==> config.mk <==
export PLATFORM = asap7
export DESIGN_NAME = ncc_sequencer
export DESIGN_NICKNAME = d
export VERILOG_FILES = /design/src/rtl/ncc_sequencer_pkg.sv /design/src/rtl/ncc_sequencer_counter.sv /design/src/rtl/ncc_sequencer.sv
export SDC_FILE = /design/constraint.sdc
export NUM_CORES = 1
export LEC_CHECK = 0
export ABC_AREA = 0
export BUFFER_PORTS_ARGS = -buffer_cell BUFx2_ASAP7_75t_R
export CAP_MARGIN = 15
export CELL_PAD_IN_SITES_DETAIL_PLACEMENT = 0
export CELL_PAD_IN_SITES_GLOBAL_PLACEMENT = 1
export CORE_MARGIN = 0.5
export CORE_UTILIZATION = 30
export CORNER = BC
export CTS_CLUSTER_SIZE = 14
export DETAILED_ROUTE_END_ITERATION = 10
export GPL_TIMING_DRIVEN = 0
export PLACE_DENSITY = 0.6
export SKIP_LAST_GASP = 1
export SLEW_MARGIN = 15
export SYNTH_ARGS = -nofsm -noshare
export SYNTH_HDL_FRONTEND = slang
export SYNTH_SLANG_ARGS = --single-unit
export TNS_END_PERCENT = 20
==> constraint.sdc <==
# times in ps, capacitances in fF
create_clock -name clk -period 399 [get_ports clk]
set_clock_uncertainty 10 [all_clocks]
set_input_delay 19.95 -clock clk [delete_from_list [all_inputs] [get_ports clk]]
set_output_delay 19.95 -clock clk [all_outputs]
set_load 2 [all_outputs]
==> src/rtl/ncc_sequencer_pkg.sv <==
// Shared types and default sizing for the NCC sequencer: FSM state encoding,
// default template/window/array dimensions and the descriptor word type.
package ncc_pkg;

  typedef enum logic [2:0] {
    ST_IDLE,
    ST_DESC,
    ST_WIN,
    ST_DRAIN,
    ST_FIN
  } ncc_state_e;

  localparam int DESC_WORDS_DEF = 64;
  localparam int WIN_PIXELS_DEF = 640;
  localparam int PE_COLS_DEF    = 16;

  typedef logic [31:0] desc_word_t;

endpackage

==> src/rtl/ncc_sequencer_counter.sv <==
// Clearable up-counter used for the descriptor, pixel and drain indices.
// The owner decides when to stop incrementing, so the count never wraps.
module ncc_sequencer_counter #(
  parameter int WIDTH = 4
) (
  input  logic             clk,
  input  logic             rst,
  input  logic             clr_i,
  input  logic             inc_i,
  output logic [WIDTH-1:0] count_o
);

  logic [WIDTH-1:0] count_q;

  // Clear has priority over increment so a restart always begins at zero.
  always_ff @(posedge clk or posedge rst) begin
    if (rst) begin
      count_q <= '0;
    end else if (clr_i) begin
      count_q <= '0;
    end else if (inc_i) begin
      count_q <= count_q + WIDTH'(1);
    end
  end

  assign count_o = count_q;

endmodule

==> src/rtl/ncc_sequencer.sv <==
// NCC match sequencer: loads the template descriptor into the PE array, streams
// window pixels, drains the accumulation chain and pulses done.
// Optional abort input is enabled by defining NCC_SEQ_ABORT_EN.
module ncc_sequencer
  import ncc_pkg::*;
#(
  parameter int DESC_WORDS = DESC_WORDS_DEF,
  parameter int WIN_PIXELS = WIN_PIXELS_DEF,
  parameter int PE_COLS    = PE_COLS_DEF
) (
  input  logic       clk,
  input  logic       rst,
  input  logic       start,
  input  logic       desc_valid,
  input  desc_word_t desc_data_in,
  output logic       desc_ready,
  input  logic       win_valid,
  output logic       win_ready,
  output desc_word_t desc_data_out,
  output logic       loadDescNow,
  output logic [3:0] descRow,
  output logic [1:0] descColGroup,
  output logic       loadWinReg,
  output logic       loadAccSumReg,
  output logic       result_valid,
  output logic       busy,
  output logic       done
`ifdef NCC_SEQ_ABORT_EN
  ,
  input  logic       abort
`endif
);

  localparam int DW = $clog2(DESC_WORDS);
  localparam int PW = $clog2(WIN_PIXELS);
  localparam int CW = $clog2(PE_COLS);

  ncc_state_e state_q;
  logic       load_desc_q;
  desc_word_t desc_data_q;
  logic [3:0] desc_row_q;
  logic [1:0] desc_col_q;
  logic       result_q;

  logic [DW-1:0] desc_cnt;
  logic [PW-1:0] pix_cnt;
  logic [CW-1:0] drain_cnt;
  logic [5:0]    desc_idx6;

  logic abort_w, run_start, cnt_clr;
  logic desc_hs, win_hs, drain_act;
  logic desc_last, pix_last, drain_last;

`ifdef NCC_SEQ_ABORT_EN
  assign abort_w = abort & (state_q != ST_IDLE);
`else
  assign abort_w = 1'b0;
`endif

  assign run_start = (state_q == ST_IDLE) & start;
  assign cnt_clr   = run_start | abort_w;

  assign desc_ready = (state_q == ST_DESC);
  assign win_ready  = (state_q == ST_WIN);
  assign busy       = (state_q != ST_IDLE);
  assign done       = (state_q == ST_FIN);

  // An abort cycle accepts nothing, so the array sees no partial update.
  assign desc_hs   = desc_valid & desc_ready & ~abort_w;
  assign win_hs    = win_valid & win_ready & ~abort_w;
  assign drain_act = (state_q == ST_DRAIN) & ~abort_w;

  assign desc_last  = (desc_cnt == DW'(DESC_WORDS - 1));
  assign pix_last   = (pix_cnt == PW'(WIN_PIXELS - 1));
  assign drain_last = (drain_cnt == CW'(PE_COLS - 2));

  assign loadWinReg    = win_hs;
  assign loadAccSumReg = win_hs | drain_act;

  // Row/column-group select is taken from a 6-bit view of the word index.
  generate
    if (DW >= 6) begin : g_idx_wide
      assign desc_idx6 = desc_cnt[5:0];
    end else begin : g_idx_narrow
      assign desc_idx6 = {{(6 - DW){1'b0}}, desc_cnt};
    end
  endgenerate

  // Counters stop on their final index, so none can wrap within a run.
  ncc_sequencer_counter #(.WIDTH(DW)) u_desc_cnt (
    .clk(clk), .rst(rst), .clr_i(cnt_clr),
    .inc_i(desc_hs & ~desc_last), .count_o(desc_cnt)
  );

  ncc_sequencer_counter #(.WIDTH(PW)) u_pix_cnt (
    .clk(clk), .rst(rst), .clr_i(cnt_clr),
    .inc_i(win_hs & ~pix_last), .count_o(pix_cnt)
  );

  ncc_sequencer_counter #(.WIDTH(CW)) u_drain_cnt (
    .clk(clk), .rst(rst), .clr_i(cnt_clr),
    .inc_i(drain_act & ~drain_last), .count_o(drain_cnt)
  );

  // Run-control FSM with registered descriptor strobe and result flag.
  always_ff @(posedge clk or posedge rst) begin
    if (rst) begin
      state_q     <= ST_IDLE;
      load_desc_q <= 1'b0;
      desc_data_q <= '0;
      desc_row_q  <= '0;
      desc_col_q  <= '0;
      result_q    <= 1'b0;
    end else begin
      load_desc_q <= desc_hs;
      result_q    <= (win_hs & (pix_cnt >= PW'(PE_COLS - 1))) | drain_act;
      if (desc_hs) begin
        desc_data_q <= desc_data_in;
        desc_row_q  <= desc_idx6[5:2];
        desc_col_q  <= desc_idx6[1:0];
      end
      if (abort_w) begin
        state_q <= ST_IDLE;
      end else begin
        case (state_q)
          ST_IDLE:  if (start) state_q <= ST_DESC;
          ST_DESC:  if (desc_hs && desc_last) state_q <= ST_WIN;
          ST_WIN:   if (win_hs && pix_last) state_q <= ST_DRAIN;
          ST_DRAIN: if (drain_last) state_q <= ST_FIN;
          ST_FIN:   state_q <= ST_IDLE;
          default:  state_q <= ST_IDLE;
        endcase
      end
    end
  end

  assign loadDescNow   = load_desc_q;
  assign desc_data_out = desc_data_q;
  assign descRow       = desc_row_q;
  assign descColGroup  = desc_col_q;
  assign result_valid  = result_q;

endmodule

**Word-level counts from Yosys, hierarchy flattened**

Index checks and enable logic that the tools add are counted.
Widths: inputs -> output; s select.

- Register bits: 63
- Input bits: 37
- Output and inout bits: 46
- Logic and storage cells: 55

- Add/subtract/negate cells: 3
- $lt $le $gt $ge: 1
- Eq/ne operators: 11
- Mux-type cells: 11
- Bitwise logic cells: 12
- Reductions and logical operators: 8

Operators with widths:

| kind | number |
|---|---|
| $mux 10 | 2 |
| $mux 3 | 4 |
| $mux 6 | 2 |
| $pmux 3 s4 | 1 |
| $add 10x1->10 const B | 1 |
| $eq 10x10->1 const B | 1 |
| $ge 10x4->1 const B | 1 |
| $mux 4 | 2 |
| $and 1x1->1 | 7 |
| $add 6x1->6 const B | 1 |
| $eq 3x2->1 const B | 2 |
| $eq 6x6->1 const B | 1 |
| $ne 2x1->1 const B | 3 |
| $reduce_bool 2->1 | 3 |
| $add 4x1->4 const B | 1 |
| $eq 4x4->1 const B | 1 |
| $reduce_and 4->1 | 1 |
| $eq 3x1->1 const B | 1 |
| $eq 3x3->1 const B | 1 |
| $logic_not 3->1 | 1 |
| $not 1->1 | 3 |
| $reduce_bool 3->1 | 1 |
| $logic_and 1x1->1 | 2 |
| $ne 2x2->1 const B | 1 |
| $or 1x1->1 | 2 |

**Logic depth before layout (Yosys ltp)**

Gate-level depths: netlist (run 1).

- Depth in word-level cells: 5
- Gate-level depth with buffers: 6
- Mapped depth without buffers: 5

**Modules after synthesis**

From an unflattened synthesis (run 1), not the netlist that was laid out.

- Cell total of the unflattened synthesis: 326
- Area, all modules: 46.277 µm²

By module, submodules not included:

| module | instances | cells each | area an instance (µm²) | sequential area each (µm²) |
|---|---|---|---|---|
| ncc_sequencer | 1 | 210 | 30.151 | 16.300 |
| ncc_sequencer_counter at u_pix_cnt | 1 | 53 | 7.640 | 3.791 |
| ncc_sequencer_counter at u_desc_cnt | 1 | 40 | 5.147 | 2.274 |
| ncc_sequencer_counter at u_drain_cnt | 1 | 23 | 3.339 | 1.516 |

**Least setup slack after synthesis (run 1)**

No wires, ideal clock.

- Kind: register to register
- From: register state_q[2]
- To: register u_desc_cnt.count_q[2] (netlist: u_desc_cnt.count_o[2])
- Setup time: 15.1 ps
- Data arrival time: 167.2 ps
- Required time: 373.9 ps
- Slack: 206.7 ps
- Cell stages (with the launch flop): 6
- Buffers on the path: 1
- Period minus slack after synthesis: 192.3 ps
- Cells stage by stage: DFFASRHQNx1 INVx2 OR4x2 BUFx6f OR5x1 OAI21x1

- Word-level cells in the longest chain between the ends: 4
- Elaborated cells on any way between the ends: 7
- Classes of those cells: 1 x eq/ne; 1 x mux; 3 x bitwise; 2 x reduce/logical

RTL lines:

| what | RTL line | source |
|---|---|---|
| start, declared | ncc_sequencer.sv:38 | `ncc_state_e state_q;` |
| start signal, assigned | ncc_sequencer.sv:108 | `state_q <= ST_IDLE;` |
| start signal, assigned | ncc_sequencer.sv:123 | `state_q <= ST_IDLE;` |
| start signal, assigned | ncc_sequencer.sv:126 | `ST_IDLE: if (start) state_q <= ST_DESC;` |
| $eq 3x1->1 | ncc_sequencer.sv:63 | `assign desc_ready = (state_q == ST_DESC);` |
| $and 1x1->1 | ncc_sequencer.sv:69 | `assign desc_hs = desc_valid & desc_ready & ~abort_w;` |
| $and 1x1->1 | ncc_sequencer.sv:92 | `.inc_i(desc_hs & ~desc_last), .count_o(desc_cnt)` |
| $reduce_bool 2->1 (no line) | n/a |  |
| end signal, assigned | ncc_sequencer_counter.sv:22 | `count_q <= count_q + WIDTH'(1);` |
| end, declared | ncc_sequencer_counter.sv:13 | `logic [WIDTH-1:0] count_q;` |

Parallel ways exist; a longest one is shown, timed or not.
A chain may end at the register's enable or synchronous reset.

**Worst setup path in the final report (run 1)**

- From: register state_q[1]
- To: output loadWinReg

- Word-level cells in the longest chain between the ends: 2

RTL lines:

| what | RTL line | source |
|---|---|---|
| $eq 3x2->1 | ncc_sequencer.sv:64 | `assign win_ready = (state_q == ST_WIN);` |
| $and 1x1->1 | ncc_sequencer.sv:70 | `assign win_hs = win_valid & win_ready & ~abort_w;` |
| end, declared | ncc_sequencer.sv:23 | `output logic loadWinReg,` |

No other way between the ends.

==> results of run 1 <==
## cell usage after synthesis
cell and instances:
NAND3x1 2, OR2x2 34, AOI211x1 1, OR3x1 10, AND5x1 2, OR5x1 5, AND4x2 1, OR4x1 6
BUFx6f 5, NAND2x1 12, BUFx2 3, OAI21x1 9, INVx2 2, OR3x2 1, DFFASRHQNx1 63, OA211x2 1
TIEHIx1 1, INVx1 58, XOR2x2 1, AND4x1 2, AND3x2 4, AOI21x1 5, OR4x2 2, OA31x2 1
AO221x1 1, BUFx4f 1, BUFx8 1, AND2x2 6, NOR2x1 7, AO21x1 5, OA21x2 43, AO32x1 1
BUFx3 6, NOR3x1 2, AND3x1 11
## cell usage in the layout (no fill, tap or decap), drive strengths merged, types with 2 or more instances in the layout
cell | netlist | layout
AND2 | 6 | 6
AND3 | 15 | 15
AND4 | 3 | 3
AND5 | 2 | 2
AO21 | 5 | 5
AOI21 | 5 | 5
BUF | 16 | 181
DFFASRHQN | 63 | 63
INV | 60 | 62
NAND2 | 12 | 12
NAND3 | 2 | 2
NOR2 | 7 | 7
NOR3 | 2 | 2
OA21 | 43 | 43
OAI21 | 9 | 9
OR2 | 34 | 34
OR3 | 11 | 11
OR4 | 8 | 8
OR5 | 5 | 5
TIEHI | 1 | 63
## worst max-delay path, cell delays in order (launching register included)
cell         delay [ps]
DFFASRHQNx1          46
BUFx2                27
OR3x2                32
INVx1                14
BUFx2                18
## layer usage
metal,share of wire,track usage,up-vias
M2,0.43,0.1576,1945
M3,0.46,0.1268,143
M4,0.074,0.02063,48
M1,-,-,1404
M6,0,0,0
M7,0,0,-
M5,0.041,0.02879,0
## cell families after synthesis
logic type / count (synthesis) / synth area share
AOI/OAI and AO/OA: 67 / 0.1577
xor gates and xnor gates: 1 / 0.003497
buffers and inverters: 76 / 0.09631
DFF: 63 / 0.5207
other: 1 / 0.0009536
and+or+nand+nor: 107 / 0.2209
## power by group
part           switching [uW]  internal (uW)  total [uW]
Sequential               20.3            223         243
Clock                    85.4            104         189
Combinational            74.5           83.7         158
## metrics by stage
stage	instance area [um^2]	cells
final	64.33	634
after global routing	64.33	634
after CTS	64.33	634
after detailed placement	57.52	550
after global placement	57.18	549
after floorplan	48.58	377
## flip-flops by register name, summed over array words and instances (netlist names)
signal,flops
desc_data_out,32
result_valid,1
u_desc_cnt.count_o,6
u_pix_cnt.count_o,10
descRow,4
loadDescNow,1
state_q,3
u_drain_cnt.count_o,4
descColGroup,2
## worst paths after layout
path,start,end,slack [ps],cells past startpoint
max in group asynchronous,rst,u_pix_cnt.count_o[5],309,5
hold reg to reg,descColGroup[0],descColGroup[0],30,1
hold / removal,start,u_pix_cnt.count_o[7],5,4
min in group asynchronous,rst,desc_data_out[4],8,4
setup reg to reg,state_q[2],desc_data_out[16],187,5
setup / recovery,state_q[1],loadWinReg,184,4
## final cells by class
class                      instances  area [um^2]  area share
clock inverter                     2       0.1458    0.002267
clock buffer                      13        1.633     0.02539
tap                               90        2.624     0.04080
buffer                            16        1.764     0.02743
inverter                          60        2.668     0.04148
timing repair buffer             152        11.33      0.1761
sequential                        63        23.88      0.3713
tie                               63        2.756     0.04284
multi-input combinational        175        17.53      0.2724
==> results.cfg, run 1 <==
[run_status]
outcome = complete, no violations

[drt]
vias = 3540
dr_wl_m4_um = 69
firstDrtPassIters = 2
wl_per_cell_um = 1.467
ant_nets = 0
drt_iter0_markers = 44
via_per_inst = 5.584
route.m3.wl_um = 426
postRouteWirelength_um = 930
route.detailed.drc = 0
wl_m2_um = 396

[finish]
final_core_util = 0.4300
drive_gt1_frac = 0.5147
area_growth_pct = 40.24
antennaDiodeCount = 0
finalNetCount = 577
fill_cells = 816

[clock_tree]
root_buffer = BUFx4
cts_setup_buffers = 0
worstSkewPairLatency_ps = 46
clock-sinks = 63
clockBufferDepth = 2
cts_resized = 0
h-tree-depth = 3
cts_tree = built
postCtsHoldBufs = 69
path_clk_slew_ps = 16
numCtsBuffers = 9

[sta]
relSlewSlack = 0.6850
rsz0062_at_grt = false
fin_tns_setup_ps = 0
max_freq_ghz = 4.655
period_needed_ps = 214.8
finalHoldViolCount = 0
worst_hold_slack_ps = 5.142
period_share = 0.5384
worstMarginPinSlew_ps = 100.8
setup_ws_ps = 184.2
setup_violations = 0
final_max_slew_viol_count = 0

[yosys]
synth_area_per_cell_um2 = 0.1456
synth_largest_area_cell = DFFASRHQNx1
synthTopCellsByArea = DFFASRHQNx1 (52%), OA21x2 (9.6%), OR2x2 (6.5%), INVx1 (5.5%), NAND2x1 (2.3%)
yosys_warnings = 1
synthCells = 315
seq_area_frac_synth = 0.5207
synth_seq_cells = 63
ys_types = 35
synth.top_cell.area_share = 0.5207
syn-cell-area_um2 = 45.87

[job]
max_cap_violations = 0

[grt]
grt_max_degree = 36
grt_overflow = 0
grt_pass1_wl_mm = 1.555
grt_pass1_vias = 3480
grt_usage = 0.06785

[setup_path]
critPathMaxFanout = 10
setup.worst_path.start_class = flop
path_class = flop to output pin
worst_setup_path_end_kind = output pin
worstPathArrival_ps = 185
cp.required_ps = 369

[pwr]
ir_drop_mv = 2.760
finalPower_uw = 591.0
power.density_nw_per_um2 = 9188
leakage_uw = 0.03389

[placed_design]
io_buffers = 82
hpwl_um = 650.7
place.gp.congestion = 0.5211
place_ws_ps = 190.5

[floorplan]
die_w_um = 13.37
io_pins = 83
coreArea_um2 = 149.6
dieArea_um2 = 178.6
rows = 45
start_util = 0.3066
die_h_um = 13.37

[worst_hold_path]
holdCritPathClass = input pin to flop
No activity file was read; power rests on OpenSTA's default activity.
==> run 2: changes to the inputs <==
--- a/config.mk
+++ b/config.mk
@@ -16,7 +16,7 @@
 export CTS_CLUSTER_SIZE = 14
 export DETAILED_ROUTE_END_ITERATION = 10
 export GPL_TIMING_DRIVEN = 0
-export PLACE_DENSITY = 0.6
+export PLACE_DENSITY = 0.62
 export SKIP_LAST_GASP = 1
 export SLEW_MARGIN = 15
 export SYNTH_ARGS = -nofsm -noshare
==> constraint.sdc (replaced) <==
# times in ps, capacitances in fF
create_clock -name clk -period 190 [get_ports clk]
set_clock_uncertainty 10 [all_clocks]
set_input_delay 9.5 -clock clk [delete_from_list [all_inputs] [get_ports clk]]
set_output_delay 9.5 -clock clk [all_outputs]
set_load 2 [all_outputs]
==> run 2 against run 1 <==
The run now ends with negative setup slack unresolved; critical path depth increased by 1; first-iteration DRC count increased by 25%; hold slack got worse by 2.9 ps; non-clock buffer count increased by 61; sequential share of layout area decreased by 3.0 points; final cell count increased by 9.8%; wire length increased by 8.1%; sequential cell count unchanged; combinational power increased to 2.5 times the previous value; register-to-register slack got worse by 190 ps; core utilization increased by 3.8 points; power increased by 120%.
==> results.cfg, run 2 (synthesis results as in run 1) <==
[run_status]
outcome = complete, but fails checks
violations = negative setup slack

[clock_tree]
h-tree-depth = 3
worstSkewPairLatency_ps = 46
cts_tree = built
clockBufferDepth = 2
numCtsBuffers = 9
path_clk_slew_ps = 16
clock-sinks = 63
root_buffer = BUFx4

[setup_path]
slowest_delay_ps = 53
cp_slowest_cell = DFFASRHQNx1
r2r_cells = 5
path_class = flop to flop
r2r_slack_ps = -3
cp.required_ps = 213
worstPathArrival_ps = 217
worst_setup_path_end_kind = flop
r2r-start = state_q[1]
cp_cell_sequence = BUFx6f -> BUFx3 -> OR5x1 -> XOR2x2 -> AND2x2
critPathMaxFanout = 6
reg2reg_to = u_drain_cnt.count_o[2]
setup.worst_path.start_class = flop

[grt]
grt_overflow = 0
grt_pass1_wl_mm = 1.659
grt_max_degree = 28
grt_pass1_vias = 3811
grt_usage = 0.07214

[placed_design]
io_buffers = 82
place.gp.congestion = 0.5288
place_area_um2 = 57.78
hpwl_um = 663.1

[drt]
drt_iter0_markers = 55
wl_per_cell_um = 1.444
ant_nets = 0
route.detailed.drc = 0
dr_wl_m4_um = 71
vias = 3860
route.m3.wl_um = 502
via_per_inst = 5.546
postRouteWirelength_mm = 1.005
wl_m2_um = 399
firstDrtPassIters = 4

[floorplan]
rows = 45
io_pins = 83
die_w_um = 13.37
die_h_um = 13.37
dieArea_um2 = 178.6
coreArea_um2 = 149.6
start_util = 0.3066

[sta]
max_freq_ghz = 5.170
relSlewSlack = 0.8189
worstMarginPinSlew_ps = 57.94
setup_ws_ps = -3.409
final_max_slew_viol_count = 0
fin_tns_setup_ps = -8.836
finalHoldViolCount = 0
period_share = 1.018
period_needed_ps = 193.4
rsz0062_at_grt = true
setup_violations = 7

[pwr]
leakage_uw = 0.03946
power.density_nw_per_um2 = 18550
ir_drop_mv = 5.511

[finish]
final_common_cell = BUFx2
largest_register_ffs = 32
antennaDiodeCount = 0
design_area_um2 = 69.95
layout_common_cells = BUFx2 (189), DFFASRHQNx1 (63), TIEHIx1 (63), INVx1 (54), OA21x2 (43)
area_growth_pct = 52.51
drive_gt1_frac = 0.5743
fill_cells = 832
finalNetCount = 638

[worst_hold_path]
holdCritPathClass = input pin to flop
holdPathEnd = desc_data_out[31]
hp-start = desc_data_in[31]
holdPathStages = 5

[job]
max_cap_violations = 0
-- run 2: how the worst max path moves through the flow --
| stage | depth (start not counted) | startpoint | slack (ps) | end |
|---|---|---|---|---|
| after floorplan | 5 | state_q[2] | -1 | u_desc_cnt.count_o[2] |
| after global placement | 5 | state_q[2] | -18 | desc_data_out[17] |
| after detailed placement | 5 | state_q[2] | -18 | desc_data_out[15] |
| after CTS | 5 | state_q[2] | -4 | u_desc_cnt.count_o[2] |
| after global routing | 5 | state_q[0] | -6 | loadAccSumReg |
| final | 5 | state_q[1] | -3 | u_drain_cnt.count_o[2] |
-- run 2: worst max-delay path: cells and delay by family (launching register included) --
kind,cells,cell delay (ps)
AND/OR/NAND/NOR,2,54
buffers and inverters,2,36
XOR/XNOR,1,28
flip-flops,1,52
-- run 2: where the power goes --
| part | leakage (uW) | internal (uW) | switching [uW] |
|---|---|---|---|
| Sequential | 0.00729 | 468 | 37.5 |
| Clock | 0.00145 | 207 | 190 |
| Combinational | 0.0307 | 219 | 176 |
-- run 2: repair_timing --
action | in CTS | in global routing
endpoints found under the hold margin | 90 | 2
hold buffers | 104 | 2
setup buffers | 16 | 7
resized for setup | 10 | 6
endpoints found under the setup margin | 50 | 57
pin swaps | 4 | 4
-- run 2: per-layer routing --
layer / vias up / part of all wire / global-route usage
M5: 0 / 0.033 / 0.02481
M4: 56 / 0.071 / 0.02086
M1: 1527 / - / -
M2: 2084 / 0.40 / 0.1537
M3: 193 / 0.50 / 0.1511
M7: - / 0 / 0
M6: 0 / 0 / 0
-- run 2: layout make-up --
type / count / area (um^2) / share of cell area
Tie cell: 63 / 2.756 / 0.03939
Inverter: 60 / 2.741 / 0.03918
Tap cell: 90 / 2.624 / 0.03752
Clock buffer: 12 / 1.502 / 0.02147
Buffer: 16 / 1.983 / 0.02835
Timing Repair Buffer: 213 / 16.43 / 0.2349
Clock inverter: 4 / 0.3208 / 0.004585
Multi-Input combinational cell: 175 / 17.71 / 0.2532
Sequential cell: 63 / 23.88 / 0.3414
-- run 2: metrics by stage --
step	power [uW]	hold slack [ps]	std cells	utilization	setup WS (ps)
floorplan	760.7	8.713	377	-	-1.272
global placement	820.6	26.02	549	0.3823	-17.96
detailed placement	826.7	13.18	551	0.3863	-17.92
CTS	1284	0.2399	687	0.4611	-3.839
global route	1344	0.3232	696	0.4676	-6.431
finish	1298	2.263	696	0.4676	-3.409
==> run 3: changes to the inputs <==
--- a/config.mk
+++ b/config.mk
@@ -11,14 +11,14 @@
 export CELL_PAD_IN_SITES_DETAIL_PLACEMENT = 0
 export CELL_PAD_IN_SITES_GLOBAL_PLACEMENT = 1
 export CORE_MARGIN = 0.5
-export CORE_UTILIZATION = 30
+export CORE_UTILIZATION = 43
 export CORNER = BC
 export CTS_CLUSTER_SIZE = 14
 export DETAILED_ROUTE_END_ITERATION = 10
 export GPL_TIMING_DRIVEN = 0
-export PLACE_DENSITY = 0.62
+export PLACE_DENSITY = 0.8
 export SKIP_LAST_GASP = 1
-export SLEW_MARGIN = 15
+export SLEW_MARGIN = 20
 export SYNTH_ARGS = -nofsm -noshare
 export SYNTH_HDL_FRONTEND = slang
 export SYNTH_SLANG_ARGS = --single-unit
==> constraint.sdc (replaced) <==
# times in ps, capacitances in fF
create_clock -name clk -period 202 [get_ports clk]
set_clock_uncertainty 10 [all_clocks]
set_input_delay 10.1 -clock clk [delete_from_list [all_inputs] [get_ports clk]]
set_output_delay 10.1 -clock clk [all_outputs]
set_load 2 [all_outputs]
==> run 3 against run 2 <==
Critical endpoint is now u_pix_cnt.count_o[2]; core utilization is 17 points higher; critical path type unchanged; setup slack gained 2.7 ps; non-clock buffer count decreased by 20; the run still ends with negative setup slack unresolved.
==> results.cfg, run 3 (synthesis results as in run 1) <==
[worst_hold_path]
holdPathEnd = desc_data_out[4]
holdPathStages = 5
holdCritPathClass = input pin to flop
hp-start = desc_data_in[4]

[clock_tree]
root_buffer = BUFx2
clockBufferDepth = 2
clock-sinks = 63
h-tree-depth = 3
cts_tree = built
numCtsBuffers = 9
worstSkewPairLatency_ps = 45
path_clk_slew_ps = 23

[placed_design]
hpwl_um = 616.3
io_buffers = 82
place.gp.congestion = 0.5522
place_area_um2 = 57.43
place_ws_ps = -4.454

[drt]
drt_iter0_markers = 48
vias = 3761
ant_nets = 0
wl_per_cell_um = 1.405
via_per_inst = 5.681
postRouteWirelength_um = 930
route.detailed.drc = 0
firstDrtPassIters = 2

[run_status]
violations = negative setup slack
outcome = complete, but fails checks

[finish]
antennaDiodeCount = 0
final_common_cell = BUFx2
finalNetCount = 618
design_area_um2 = 67.56
fill_cells = 539
layout_common_cells = BUFx2 (195), DFFASRHQNx1 (63), TIEHIx1 (63), INVx1 (55), OA21x2 (43)
area_growth_pct = 47.30
largest_register_ffs = 32
drive_gt1_frac = 0.5580

[floorplan]
start_util = 0.4357
die_h_um = 11.33
coreArea_um2 = 105.3
io_pins = 83
die_w_um = 11.33
dieArea_um2 = 128.3
rows = 38

[sta]
relSlewSlack = 0.8343
final_max_slew_viol_count = 0
setup_ws_ps = -0.6826
finalHoldViolCount = 0
max_freq_ghz = 4.934
fin_tns_setup_ps = -0.6826
rsz0062_at_grt = true
period_needed_ps = 202.7
period_share = 1.003
worstMarginPinSlew_ps = 53.02
setup_violations = 1

[pwr]
ir_drop_mv = 7.733
leakage_uw = 0.03754
finalPower_uw = 1172
power.density_nw_per_um2 = 17340

[setup_path]
critPathMaxFanout = 6
reg2reg_to = u_pix_cnt.count_o[2]
worstPathArrival_ps = 224
worst_setup_path_end_kind = flop
cp.required_ps = 224
r2r_slack_ps = -0.7
r2r-start = u_pix_cnt.count_o[1]
path_class = flop to flop
setup.worst_path.start_class = flop
r2r_cells = 5

[job]
max_cap_violations = 0

[grt]
grt_pass1_vias = 3570
grt_overflow = 0
grt_pass1_wl_mm = 1.535
grt_usage = 0.09409
grt_max_degree = 27
[run 3: cell type report]
cell class / instances / area [um^2] / share of cell area
Tap cell: 76 / 2.216 / 0.03280
Sequential cell: 63 / 23.88 / 0.3535
Buffer: 16 / 1.895 / 0.02805
Timing Repair Buffer: 193 / 14.68 / 0.2173
Clock buffer: 15 / 1.720 / 0.02546
Inverter: 60 / 2.726 / 0.04035
Tie cell: 63 / 2.756 / 0.04079
Multi-Input combinational cell: 175 / 17.61 / 0.2607
Clock inverter: 1 / 0.07290 / 0.001079
[run 3: timing repair]
action | CTS | global route
resized for setup | 2 | 8
setup endpoints to repair | 41 | 47
pin swaps | 0 | 2
hold buffers | 89 | 12
setup buffers | 1 | 7
endpoints found under the hold margin | 88 | 12
[run 3: worst max path at each step]
stage / start / slack, ps / cells past startpoint / endpoint
global placement: state_q[2] / -5 / 5 / desc_data_out[17]
global route: u_pix_cnt.count_o[1] / -3 / 5 / u_pix_cnt.count_o[2]
detailed placement: state_q[2] / -4 / 5 / desc_data_out[17]
finish: u_pix_cnt.count_o[1] / -0.7 / 5 / u_pix_cnt.count_o[2]
floorplan: state_q[2] / 10 / 5 / u_desc_cnt.count_o[2]
CTS: state_q[0] / -2 / 5 / loadWinReg
[run 3: report_power, final]
part	switching (uW)	internal (uW)	total [uW]
Sequential	40.3	438	479
Combinational	152	176	328
Clock	165	200	365
Total	357	815	1170
[run 3: routing by layer]
metal	wire length (um)	up-vias	part of all wire	track usage
M1	-	1487	-	-
M2	361	2022	0.39	0.2135
M3	455	196	0.49	0.1914
M4	86	56	0.092	0.02734
M5	27	0	0.029	0.03024
M6	0	0	0	0
M7	0	-	0	0
[run 3: worst max-delay path: stages (launching register included)]
cell	delay [ps]
DFFASRHQNx1	52
OR4x1	35
OR5x1	36
BUFx6f	17
NAND3x1	14
AND3x2	23
[run 3: per-stage QoR]
step                      hold slack [ps]  cells    util
after floorplan                     9.313    377       -
after global placement              26.80    535  0.5393
after detailed placement            12.88    537  0.5456
after CTS                         0.01097    643  0.6253
after global routing               0.1586    662  0.6418
final                               3.025    662  0.6418
